## config.mk

```make
export PLATFORM = asap7
export DESIGN_NAME = spi_calc_periph
export DESIGN_NICKNAME = d
export VERILOG_FILES = /design/src/rtl/spi_calc_periph.sv
export SDC_FILE = /design/constraint.sdc
export NUM_CORES = 1
export LEC_CHECK = 0
export ABC_AREA = 0
export BUFFER_PORTS_ARGS = -buffer_cell BUFx2_ASAP7_75t_R
export CAP_MARGIN = 20
export CORE_MARGIN = 1.5
export CORE_UTILIZATION = 35
export CORNER = BC
export DETAILED_ROUTE_END_ITERATION = 16
export SLEW_MARGIN = 0
export SYNTH_ARGS = -nofsm -noshare
export SYNTH_HDL_FRONTEND = slang
export SYNTH_SLANG_ARGS = --single-unit
```

## constraint.sdc

```tcl
# times in ps, capacitances in fF
create_clock -name clk_i -period 313 [get_ports clk_i]
set_input_delay 62.6 -clock clk_i [delete_from_list [all_inputs] [get_ports clk_i]]
set_output_delay 62.6 -clock clk_i [all_outputs]
set_load 2 [all_outputs]
```

## src/rtl/spi_calc_periph.sv

```systemverilog
// SPI mode-0 register peripheral fronting an external calculation unit.
// Optional: define SPI_CALC_AUTOSTART_EN so that a committed OPB write also requests a start.
module spi_calc_periph #(
  parameter int OP_W   = 8,
  parameter int ADDR_W = 8
) (
  input  logic              clk_i,
  input  logic              rst_i,
  input  logic              sclk_i,
  input  logic              cs_n_i,
  input  logic              mosi_i,
  output logic              miso_o,
  output logic              calc_rst_o,
  output logic              start_o,
  output logic [OP_W-1:0]   op_a_o,
  output logic [OP_W-1:0]   op_b_o,
  input  logic [2*OP_W-1:0] y_i,
  input  logic              busy_i
);

  localparam int DATA_W = 2 * OP_W;
  localparam int IDX_W  = ADDR_W - 1;
  localparam int CNT_W  = $clog2((DATA_W > ADDR_W ? DATA_W : ADDR_W) + 1);
  localparam logic [CNT_W-1:0] ADDR_LAST = CNT_W'(ADDR_W - 1);
  localparam logic [CNT_W-1:0] DATA_LAST = CNT_W'(DATA_W - 1);
  localparam logic [IDX_W-1:0] IDX_CTRL   = IDX_W'(0);
  localparam logic [IDX_W-1:0] IDX_OPA    = IDX_W'(1);
  localparam logic [IDX_W-1:0] IDX_OPB    = IDX_W'(2);
  localparam logic [IDX_W-1:0] IDX_RESULT = IDX_W'(3);
  localparam logic [IDX_W-1:0] IDX_STATUS = IDX_W'(4);

  typedef enum logic [1:0] {IDLE, ADDR, DATA, WAIT} state_t;

  state_t              state;
  logic [1:0]          sclk_p0, cs_p0, mosi_p0;
  logic                sclk_p1;
  logic                armed;
  logic [CNT_W-1:0]    bit_cnt;
  logic [ADDR_W-1:0]   addr_sh;
  logic [OP_W-1:0]     data_sh;
  logic [DATA_W-1:0]   tx_sh;
  logic                miso_q;
  logic                wr_vld_p1, ld_vld_p1;
  logic [DATA_W-1:0]   result_q;
  logic                done_q, ovr_q, busy_d;
  logic [DATA_W-1:0]   rd_data;

  logic                sclk_rise, sclk_fall, cs_hi;
  logic [IDX_W-1:0]    idx;
  logic                wr_flag, auto_req, start_req, rst_eff, start_go, ovr_set, busy_fall;
  logic                clr_done, clr_ovr;

  assign sclk_rise = sclk_p0[1] & ~sclk_p1;
  assign sclk_fall = ~sclk_p0[1] & sclk_p1;
  assign cs_hi     = cs_p0[1];
  assign idx       = addr_sh[IDX_W-1:0];
  assign wr_flag   = addr_sh[ADDR_W-1];
  assign miso_o    = miso_q;

  // Frame engine: synchronisers, bit counting, receive and transmit shifters
  always_ff @(posedge clk_i or posedge rst_i) begin
    if (rst_i) begin
      sclk_p0   <= '0;
      cs_p0     <= '0;
      mosi_p0   <= '0;
      sclk_p1   <= 1'b0;
      state     <= IDLE;
      armed     <= 1'b0;
      bit_cnt   <= '0;
      addr_sh   <= '0;
      data_sh   <= '0;
      tx_sh     <= '0;
      miso_q    <= 1'b0;
      wr_vld_p1 <= 1'b0;
      ld_vld_p1 <= 1'b0;
    end else begin
      sclk_p0   <= {sclk_p0[0], sclk_i};
      cs_p0     <= {cs_p0[0], cs_n_i};
      mosi_p0   <= {mosi_p0[0], mosi_i};
      sclk_p1   <= sclk_p0[1];
      wr_vld_p1 <= 1'b0;
      ld_vld_p1 <= 1'b0;
      // A frame only starts after cs has been seen high, so a reset mid-frame stays idle
      if (cs_hi) begin
        state   <= IDLE;
        armed   <= 1'b1;
        bit_cnt <= '0;
        miso_q  <= 1'b0;
      end else begin
        case (state)
          IDLE: if (armed) begin
            state   <= ADDR;
            armed   <= 1'b0;
            bit_cnt <= '0;
          end
          ADDR: if (sclk_rise) begin
            addr_sh <= {addr_sh[ADDR_W-2:0], mosi_p0[1]};
            if (bit_cnt == ADDR_LAST) begin
              state     <= DATA;
              bit_cnt   <= '0;
              ld_vld_p1 <= ~addr_sh[ADDR_W-2];
            end else begin
              bit_cnt <= bit_cnt + CNT_W'(1);
            end
          end
          DATA: if (sclk_rise) begin
            data_sh <= {data_sh[OP_W-2:0], mosi_p0[1]};
            if (bit_cnt == DATA_LAST) begin
              state     <= WAIT;
              wr_vld_p1 <= wr_flag;
            end else begin
              bit_cnt <= bit_cnt + CNT_W'(1);
            end
          end
          default: ;
        endcase
        if ((state == DATA || state == WAIT) && sclk_fall && !wr_flag) begin
          miso_q <= tx_sh[DATA_W-1];
          tx_sh  <= {tx_sh[DATA_W-2:0], 1'b0};
        end
        if (ld_vld_p1) tx_sh <= rd_data;
      end
    end
  end

  always_comb begin
    rd_data = '0;
    case (idx)
      IDX_CTRL:   rd_data = {{(DATA_W-1){1'b0}}, calc_rst_o};
      IDX_OPA:    rd_data = {{OP_W{1'b0}}, op_a_o};
      IDX_OPB:    rd_data = {{OP_W{1'b0}}, op_b_o};
      IDX_RESULT: rd_data = result_q;
      IDX_STATUS: rd_data = {{(DATA_W-3){1'b0}}, ovr_q, done_q, busy_i};
      default:    rd_data = '0;
    endcase
  end

`ifdef SPI_CALC_AUTOSTART_EN
  assign auto_req = wr_vld_p1 && (idx == IDX_OPB);
`else
  assign auto_req = 1'b0;
`endif

  // A CTRL write that also changes the reset level is judged on the new level
  assign start_req = (wr_vld_p1 && (idx == IDX_CTRL) && data_sh[1]) || auto_req;
  assign rst_eff   = (wr_vld_p1 && (idx == IDX_CTRL)) ? data_sh[0] : calc_rst_o;
  assign start_go  = start_req && !busy_i && !rst_eff;
  assign ovr_set   = start_req && busy_i;
  assign busy_fall = busy_d && !busy_i;
  assign clr_done  = wr_vld_p1 && (idx == IDX_STATUS) && data_sh[1];
  assign clr_ovr   = wr_vld_p1 && (idx == IDX_STATUS) && data_sh[2];

  // Commit stage: register writes, start pulse and status flags
  always_ff @(posedge clk_i or posedge rst_i) begin
    if (rst_i) begin
      calc_rst_o <= 1'b0;
      start_o    <= 1'b0;
      op_a_o     <= '0;
      op_b_o     <= '0;
      result_q   <= '0;
      done_q     <= 1'b0;
      ovr_q      <= 1'b0;
      busy_d     <= 1'b0;
    end else begin
      busy_d  <= busy_i;
      start_o <= start_go;
      if (wr_vld_p1) begin
        case (idx)
          IDX_CTRL: calc_rst_o <= data_sh[0];
          IDX_OPA:  op_a_o     <= data_sh;
          IDX_OPB:  op_b_o     <= data_sh;
          default: ;
        endcase
      end
      if (busy_fall) result_q <= y_i;
      done_q <= (done_q & ~clr_done) | busy_fall;
      ovr_q  <= (ovr_q & ~clr_ovr) | ovr_set;
    end
  end

endmodule

```

==> results of run 1 <==
-- kinds of logic (layout without fill, tap and decap cells) --
| logic type | after synthesis | count (layout) | share of synthesized area, % |
|---|---|---|---|
| AO/OA/AOI/OAI | 125 | 125 | 22.3 |
| flip-flops | 87 | 87 | 52.8 |
| AND/OR/NAND/NOR | 119 | 119 | 18.5 |
| buffers and inverters | 65 | 101 | 6.32 |
| other | 1 | 87 | 0.0700 |
-- power by group through the flow --
stage	Sequential [W]	Combinational [W]	Clock (W)
2_1_floorplan	0.000567	0.000363	0
3_5_place_dp	0.000627	0.000319	0
6_report	0.000619	0.000319	0.000264
3_3_place_gp	0.000626	0.000315	0
5_1_grt	0.000627	0.000337	0.000281
4_1_cts	0.000618	0.000319	0.000269
-- worst max-delay path by stage --
stage                            end  cells past startpoint        from
after CTS                  op_b_o[2]                      5  addr_sh[1]
after global placement     op_b_o[4]                      5  addr_sh[1]
after detailed placement   op_b_o[4]                      5  addr_sh[1]
final                      op_b_o[0]                      5  addr_sh[1]
after global routing       op_b_o[5]                      5  addr_sh[1]
after floorplan           addr_sh[0]                      1       rst_i
-- metrics by stage --
step / cell area (µm²) / instances
floorplan: 66.2 / 483
detailed placement: 70.3 / 601
global route: 72.0 / 617
global placement: 70.3 / 601
finish: 72.0 / 617
CTS: 72.0 / 617
-- area by class of cell --
cell class	count	area [µm²]
Tap cell	98	2.86
Clock buffer	12	1.40
Sequential cell	87	33.0
Timing Repair Buffer	42	3.15
Multi-Input combinational cell	244	25.5
Clock inverter	4	0.335
Tie cell	87	3.81
Inverter	43	1.98
Fill cell	905	104
-- per-layer routing --
| metal | share of wire, % | vias up | global-route usage, % | wire length [µm] |
|---|---|---|---|---|
| M4 | 8.0 | 35 | 2.34 | 98 |
| M5 | 2.6 | 0 | 1.31 | 32 |
| M3 | 48 | 193 | 10.9 | 580 |
| M2 | 42 | 2386 | 13.8 | 510 |
| M1 | - | 1508 | - | - |
| M7 | 0 | - | 0 | 0 |
| M6 | 0 | 0 | 0 | 0 |
-- worst reg2reg max path: cells and delay by family (launching register included) --
kind            cells  stage delay [ps]
simple gates        3               77
flops               1               77
buf+inv             1               55
compound gates      1               17
-- state kept, by name (all words and copies together) (netlist names), 2 cells and up --
name,cells
bit_cnt,5
mosi_p0,2
sclk_p0,2
state,2
op_b_o,8
op_a_o,8
cs_p0,2
data_sh,8
addr_sh,8
tx_sh,16
result_q,16
-- placed cells by master (no fill, tap or decap), drive strengths merged --
master,instances
AO21,21
AO32,3
TIEHI,87
OA211,15
OR3,7
OA21,44
OR4,7
AOI211,6
INV,47
AND4,4
OR2,2
NAND3,4
DFFASRHQN,87
NOR3,1
AO22,1
AND5,2
OAI21,3
OAI22,7
NOR2,4
AND3,28
NAND2,49
OA33,2
BUF,54
AND2,11
AOI21,23
==> results.cfg, run 1 <==
[critical_path]
cp.required_ps = 348
r2r_slack_ps = 73
reg2regPathDepth = 5
slowest_delay_ps = 77
r2r_end = op_b_o[0]
worstSetupStartpointType = flop
cp.arrival_ps = 275
cp_top_family = flip-flops
cp_cell_sequence = INVx1 -> AND2x4 -> AND3x4 -> NAND2x1 -> OA21x2
critPathMaxFanout = 14
cpMaxStageDelayCell = DFFASRHQNx1
rr_startpoint = addr_sh[1]
critPathBufInv = 1
cp-end-kind = flop
critPathKind = reg2reg

[floorplanning]
io_pins = 41
start_util_pct = 35.4
rows = 49
chipWidth_um = 16.4
die-area_um2 = 268
die_h_um = 16.4
core_um2 = 176

[layout]
syn_to_final_growth_pct = 15.3
drive_above_1_share_pct = 27.4
fin_nets = 536
utilization_pct = 40.8
antenna_cells = 0

[power]
clkPwrFrac_pct = 21.9
p_comb_share_pct = 26.6
seqPwrFrac_pct = 51.5
internal-power_w = 0.000750
peakVddDrop_uv = 4020
power.share.switching_pct = 37.6
power_density_nw_per_um2 = 16700
p_leak_nw = 32.4
switchingPower_w = 0.000452
finalPower_w = 0.00120

[synth]
yosysWarnings = 1
ys_seq_area_share_pct = 52.8
syn_area_um2 = 62.5
yosysTopAreaCell = DFFASRHQNx1
ys_types = 36
netlist_top_cells_area = DFFASRHQNx1, OA21x2, NAND2x1
syn_avg_cell_area_um2 = 0.157
synth.most_common_cell = DFFASRHQNx1
ys_seq_elements = 87
yosys_most_used_dff = DFFASRHQNx1
syn_inst = 397
synthTopCellsByCount = DFFASRHQNx1, NAND2x1, OA21x2
async_flop_share_pct = 100
yosysTopAreaCellShare_pct = 52.8

[cts]
cts_max_level = 3
postCtsSetupBuffers = 0
cts.sinks = 87
cts-root-buf = BUFx4
postCtsHoldBufs = 0
clock_latency_ps = 50
cts_resized = 0
cts_made_buffers = 9
clock_path_buffers = 2
clkSlewWorstSetupHoldPaths_ps = 20
tritoncts = done

[hold_path]
whs_endpoint = cs_p0[0]
worst_hold_path.num_cells = 1
hold_path_class = in2reg
worstHoldStart = cs_n_i

[placement]
dp_hpwl_um = 882
numPortBuffers = 40
place_congestion = 0.547
place_ws_ps = 81.8

[drt]
drc = 0
detail_route.first_pass.iterations = 3
via_per_inst = 6.68
routedWlPerCell_um = 1.98
ant_nets = 0
totalWireLength_um = 1220
vias = 4122
initialDrtViolationCount = 104

[timing]
hold_viol = 0
worst_pin_slew_ps = 129
max_freq_mhz = 4170
fin_setup_tns_ps = 0
slew_viol_final = 0
period_share_pct = 76.6
worst_clock_skew_ps = 3.76
rsz0062_at_grt = false
setup-violations-final = 0
min_period_ps = 240
holdWs_ps = 10.5
fin_ws_ps = 73.4
slew_headroom_pct = 59.6

[grt]
grt_pass1_wl_um = 1970
grt-ovfl-total = 0
grt_max_degree = 38
groute.usage.overall_pct = 5.77
grt_pass1_vias = 3772

[job]
cap_violations = 0

[status]
status = completed
Note: power is estimated with default switching activity, not from simulation.
==> run 2, diff against run 1 <==
clock period = 230 ps   (was 313 ps; I/O delays follow)
==> run 2 against run 1 <==
Register-to-register slack got worse by 57 ps. Sequential power rose by 31%. Highest routed layer unchanged. Flip-flop and latch count unchanged. Critical path depth unchanged. Clock skew down 0.11 ps. Worst setup slack got worse by 57 ps. Hold slack lost 4.7 ps. First-iteration DRC count increased by 17%. Global-route usage about the same. Combinational power grew 55%. Cell area is 2.5% higher. Non-clock buffer count is 17 higher.
==> results.cfg, run 2 (synthesized netlist as in run 1, its figures left out) <==
[critical_path]
cpMaxStageDelayCell = DFFASRHQNx1
critPathKind = reg2reg
worstSetupStartpointType = flop
cp.arrival_ps = 248
critPathMaxFanout = 9
cp.required_ps = 265
slowest_delay_ps = 68
cp_cell_sequence = INVx4 -> AND4x1 -> OR4x1 -> OA211x2 -> OAI22x1
cp-end-kind = flop

[grt]
grt_max_degree = 39
grt-ovfl-total = 0
groute.usage.overall_pct = 5.80
grt_pass1_wl_um = 1980
grt_pass1_vias = 3849

[floorplanning]
io_pins = 41
core_um2 = 176
chipWidth_um = 16.4
start_util_pct = 35.4
die-area_um2 = 268
die_h_um = 16.4
rows = 49

[layout]
mostFrequentLayoutCells = DFFASRHQNx1, TIEHIx1, NAND2x1
fin_nets = 553
syn_to_final_growth_pct = 18.2
postLayoutCellArea_um2 = 73.8
top_regs = result_q (16), tx_sh (16)
drive_above_1_share_pct = 29.7
antenna_cells = 0

[timing]
hold_viol = 0
max_freq_mhz = 4680
min_period_ps = 214
rsz0062_at_grt = false
slew_headroom_pct = 68.5
period_share_pct = 93.0
slew_viol_final = 0
setup-violations-final = 0
fin_setup_tns_ps = 0
fin_ws_ps = 16.2
worst_clock_skew_ps = 3.64
holdWs_ps = 5.75
worst_pin_slew_ps = 101

[drt]
detail_route.first_pass.iterations = 4
initialDrtViolationCount = 122
vias = 4183
via_per_inst = 6.60
totalWireLength_um = 1230
routedWlPerCell_um = 1.94
drc = 0
ant_nets = 0

[cts]
clock_latency_ps = 49
cts.sinks = 87
cts-root-buf = BUFx4
cts_made_buffers = 9
cts_resized = 0
tritoncts = done
clkSlewWorstSetupHoldPaths_ps = 20
clock_path_buffers = 2
postCtsSetupBuffers = 0
cts_max_level = 3

[placement]
numPortBuffers = 40
dp_hpwl_um = 908
dpl_cell_area_um2 = 71.5
place_congestion = 0.551
place_ws_ps = 24.1

[job]
cap_violations = 0

[hold_path]
hold_path_class = in2reg

[power]
p_leak_nw = 34.2
peakVddDrop_uv = 5320
power_density_nw_per_um2 = 23200
finalPower_w = 0.00171

[status]
status = completed
-- run 2: power by group --
| part | switching (W) | internal, W |
|---|---|---|
| clock network | 0.000192 | 0.000218 |
| registers | 0.000166 | 0.000643 |
| logic | 0.000254 | 0.000240 |
| total | 0.000612 | 0.00110 |
-- run 2: final cells by class --
cell class / instances / area (µm²)
inverter: 43 / 1.98
sequential: 87 / 33.0
clock inverter: 1 / 0.0729
fill: 891 / 103
clock buffer: 15 / 1.98
multi-input combinational: 244 / 25.5
tie: 87 / 3.81
tap: 98 / 2.86
timing repair buffer: 59 / 4.64
-- run 2: final timing paths --
path / from / end / slack, ps / cells after the start
setup / recovery: state[1] / bit_cnt[3] / 16 / 5
setup reg to reg: state[1] / bit_cnt[3] / 16 / 5
hold / removal: sclk_i / sclk_p0[0] / 6 / 2
min in group asynchronous: rst_i / cs_p0[0] / 10 / 2
hold reg to reg: sclk_p0[0] / sclk_p0[1] / 30 / 1
max in group asynchronous: rst_i / mosi_p0[0] / 138 / 3
-- run 2: through the flow --
stage | std cells | utilization [%]
floorplan | 483 | -
global placement | 614 | 40.5
detailed placement | 614 | 40.5
CTS | 634 | 41.8
global route | 634 | 41.8
finish | 634 | 41.8
-- run 2: worst max-delay path, delay by kind of cell (launching register included) --
kind / cells / cell delay [ps]
AO/OA/AOI/OAI: 2 / 55
buffers and inverters: 1 / 11
flip-flops: 1 / 68
AND/OR/NAND/NOR: 2 / 62
-- run 2: per-layer routing --
layer / wire length (µm) / vias to the layer above / global-route usage, % / part of all wire (%)
M7: 0 / - / 0 / 0
M6: 0 / 0 / 0 / 0
M5: 30 / 0 / 1.17 / 2.4
M4: 94 / 31 / 2.37 / 7.6
M3: 588 / 174 / 11.0 / 48
M2: 518 / 2436 / 13.9 / 42
M1: - / 1542 / - / -
-- run 2: what timing repair did --
action                     in CTS  in global routing
setup endpoints to repair       0                  0
hold buffers                    4                  0
hold endpoints to repair        4                  0
==> run 3, diff against run 2 <==
CORE_ASPECT_RATIO = 0.9   (was not set)
==> run 3 against run 2 <==
Clock-buffer cell count shrank 2. Largest power group unchanged. Total power fell by 5.0%. Global-route usage down 0.16 points. Hold slack got worse by 0.94 ps. Clock power down 20%. Cell count is 0.79% lower. Flip-flop and latch count did not move. Fmax rose by 1.2%. Via count is 1.1% higher. Sequential share of layout area up 0.34 points. First-iteration DRC count is 11% lower.
==> results.cfg, run 3 (synthesized netlist as in run 1, its figures left out) <==
[power]
finalPower_w = 0.00163
power_density_nw_per_um2 = 22200
peakVddDrop_uv = 5040
p_leak_nw = 33.8

[timing]
period_share_pct = 91.8
slew_viol_final = 0
worst_clock_skew_ps = 2.79
min_period_ps = 211
setup-violations-final = 0
worst_pin_slew_ps = 71.6
slew_headroom_pct = 77.6
hold_viol = 0
fin_setup_tns_ps = 0
rsz0062_at_grt = false
max_freq_mhz = 4740

[critical_path]
critPathMaxFanout = 9
cp.required_ps = 264
cp_cell_sequence = INVx2 -> AND4x1 -> OR4x1 -> OA211x2 -> OAI22x1
critPathKind = reg2reg
cpMaxStageDelayCell = DFFASRHQNx1
startpoint = state[0]
worstSetupStartpointType = flop
rr_startpoint = state[0]
slowest_delay_ps = 65
cp.arrival_ps = 245
cp-end-kind = flop

[job]
cap_violations = 0

[grt]
grt_pass1_vias = 3800
groute.usage.overall_pct = 5.64
grt-ovfl-total = 0
grt_pass1_wl_um = 1950
grt_max_degree = 47

[floorplanning]
die_h_um = 15.7
start_util_pct = 35.8
chipWidth_um = 17.1
die-area_um2 = 268
io_pins = 41
core_um2 = 174
rows = 46

[layout]
syn_to_final_growth_pct = 17.3
top_regs = result_q (16), tx_sh (16)
fin_nets = 554
drive_above_1_share_pct = 29.8
antenna_cells = 0
postLayoutCellArea_um2 = 73.3
mostFrequentLayoutCells = DFFASRHQNx1, TIEHIx1, NAND2x1

[drt]
vias = 4230
ant_nets = 0
initialDrtViolationCount = 109
via_per_inst = 6.72
drc = 0
totalWireLength_um = 1210
detail_route.first_pass.iterations = 2
routedWlPerCell_um = 1.93

[cts]
postCtsSetupBuffers = 0
clock_path_buffers = 2
clkSlewWorstSetupHoldPaths_ps = 18
cts_made_buffers = 9
cts.sinks = 87
clock_latency_ps = 48
cts-root-buf = BUFx4
cts_max_level = 3
tritoncts = done

[placement]
dpl_cell_area_um2 = 71.4
numPortBuffers = 40
place_congestion = 0.540
dp_hpwl_um = 898

[hold_path]
hold_path_class = in2async

[status]
status = completed
run 3: cell types whose count changed in the layout (fill, tap and decap cells not counted):
cell | previous run | this run
BUFx12 | 2 | 0
BUFx2 | 45 | 47
BUFx6f | 2 | 3
BUFx8 | 3 | 1
INVx3 | 1 | 3
run 3: layout make-up:
class	instances	area, µm²
Clock buffer	13	1.31
Clock inverter	3	0.219
Inverter	43	1.98
Fill cell	844	101
Timing Repair Buffer	60	4.78
Multi-Input combinational cell	244	25.5
Tap cell	92	2.68
Sequential cell	87	33.0
Tie cell	87	3.81
run 3: power by group:
part / leakage, nW / internal (W) / switching [W]
Clock: 1.11 / 0.000136 / 0.000190
Combinational: 22.8 / 0.000241 / 0.000251
Sequential: 9.80 / 0.000643 / 0.000166
Total: 33.8 / 0.00102 / 0.000607
run 3: timing repair:
action | CTS | global route
hold endpoints to repair | 4 | 0
hold buffers | 4 | 0
gates resized for setup | 0 | 0
run 3: final timing paths:
check	to	slack (ps)	cells after the start
worst max-delay path	bit_cnt[3]	19	5
worst min-delay path	bit_cnt[1]	5	2
worst max register to register	bit_cnt[3]	19	5
worst min register to register	sclk_p0[1]	30	1
max in group asynchronous	tx_sh[4]	168	3
min in group clk_i	mosi_p0[0]	6	2
run 3: metal layers:
metal  share of wire [%]  GRT usage, %  up-vias  routed length [µm]
M1                     -             -     1544                   -
M2                    43          14.1     2409                 517
M3                    46          10.1      248                 561
M4                   8.7          2.24       29                 105
M5                   2.2          1.33        0                  27
M6                     0             0        0                   0
M7                     0             0        -                   0
run 3: worst max-delay path, delay by kind of cell, from the launching register on:
family	cells	cell delay, ps
AO/OA/AOI/OAI	2	55
AND/OR/NAND/NOR	2	60
flip-flops	1	65
buffers and inverters	1	16
run 3: metrics by stage:
stage               setup WS [ps]  hold WS (ps)  instances  util (%)
global placement             27.8          31.2        609      41.0
detailed placement           22.0          31.4        609      41.0
global route                 13.7          2.19        629      42.0
floorplan                    25.8          30.8        483         -
CTS                          20.4          4.23        629      42.0
finish                       18.8          4.81        629      42.0
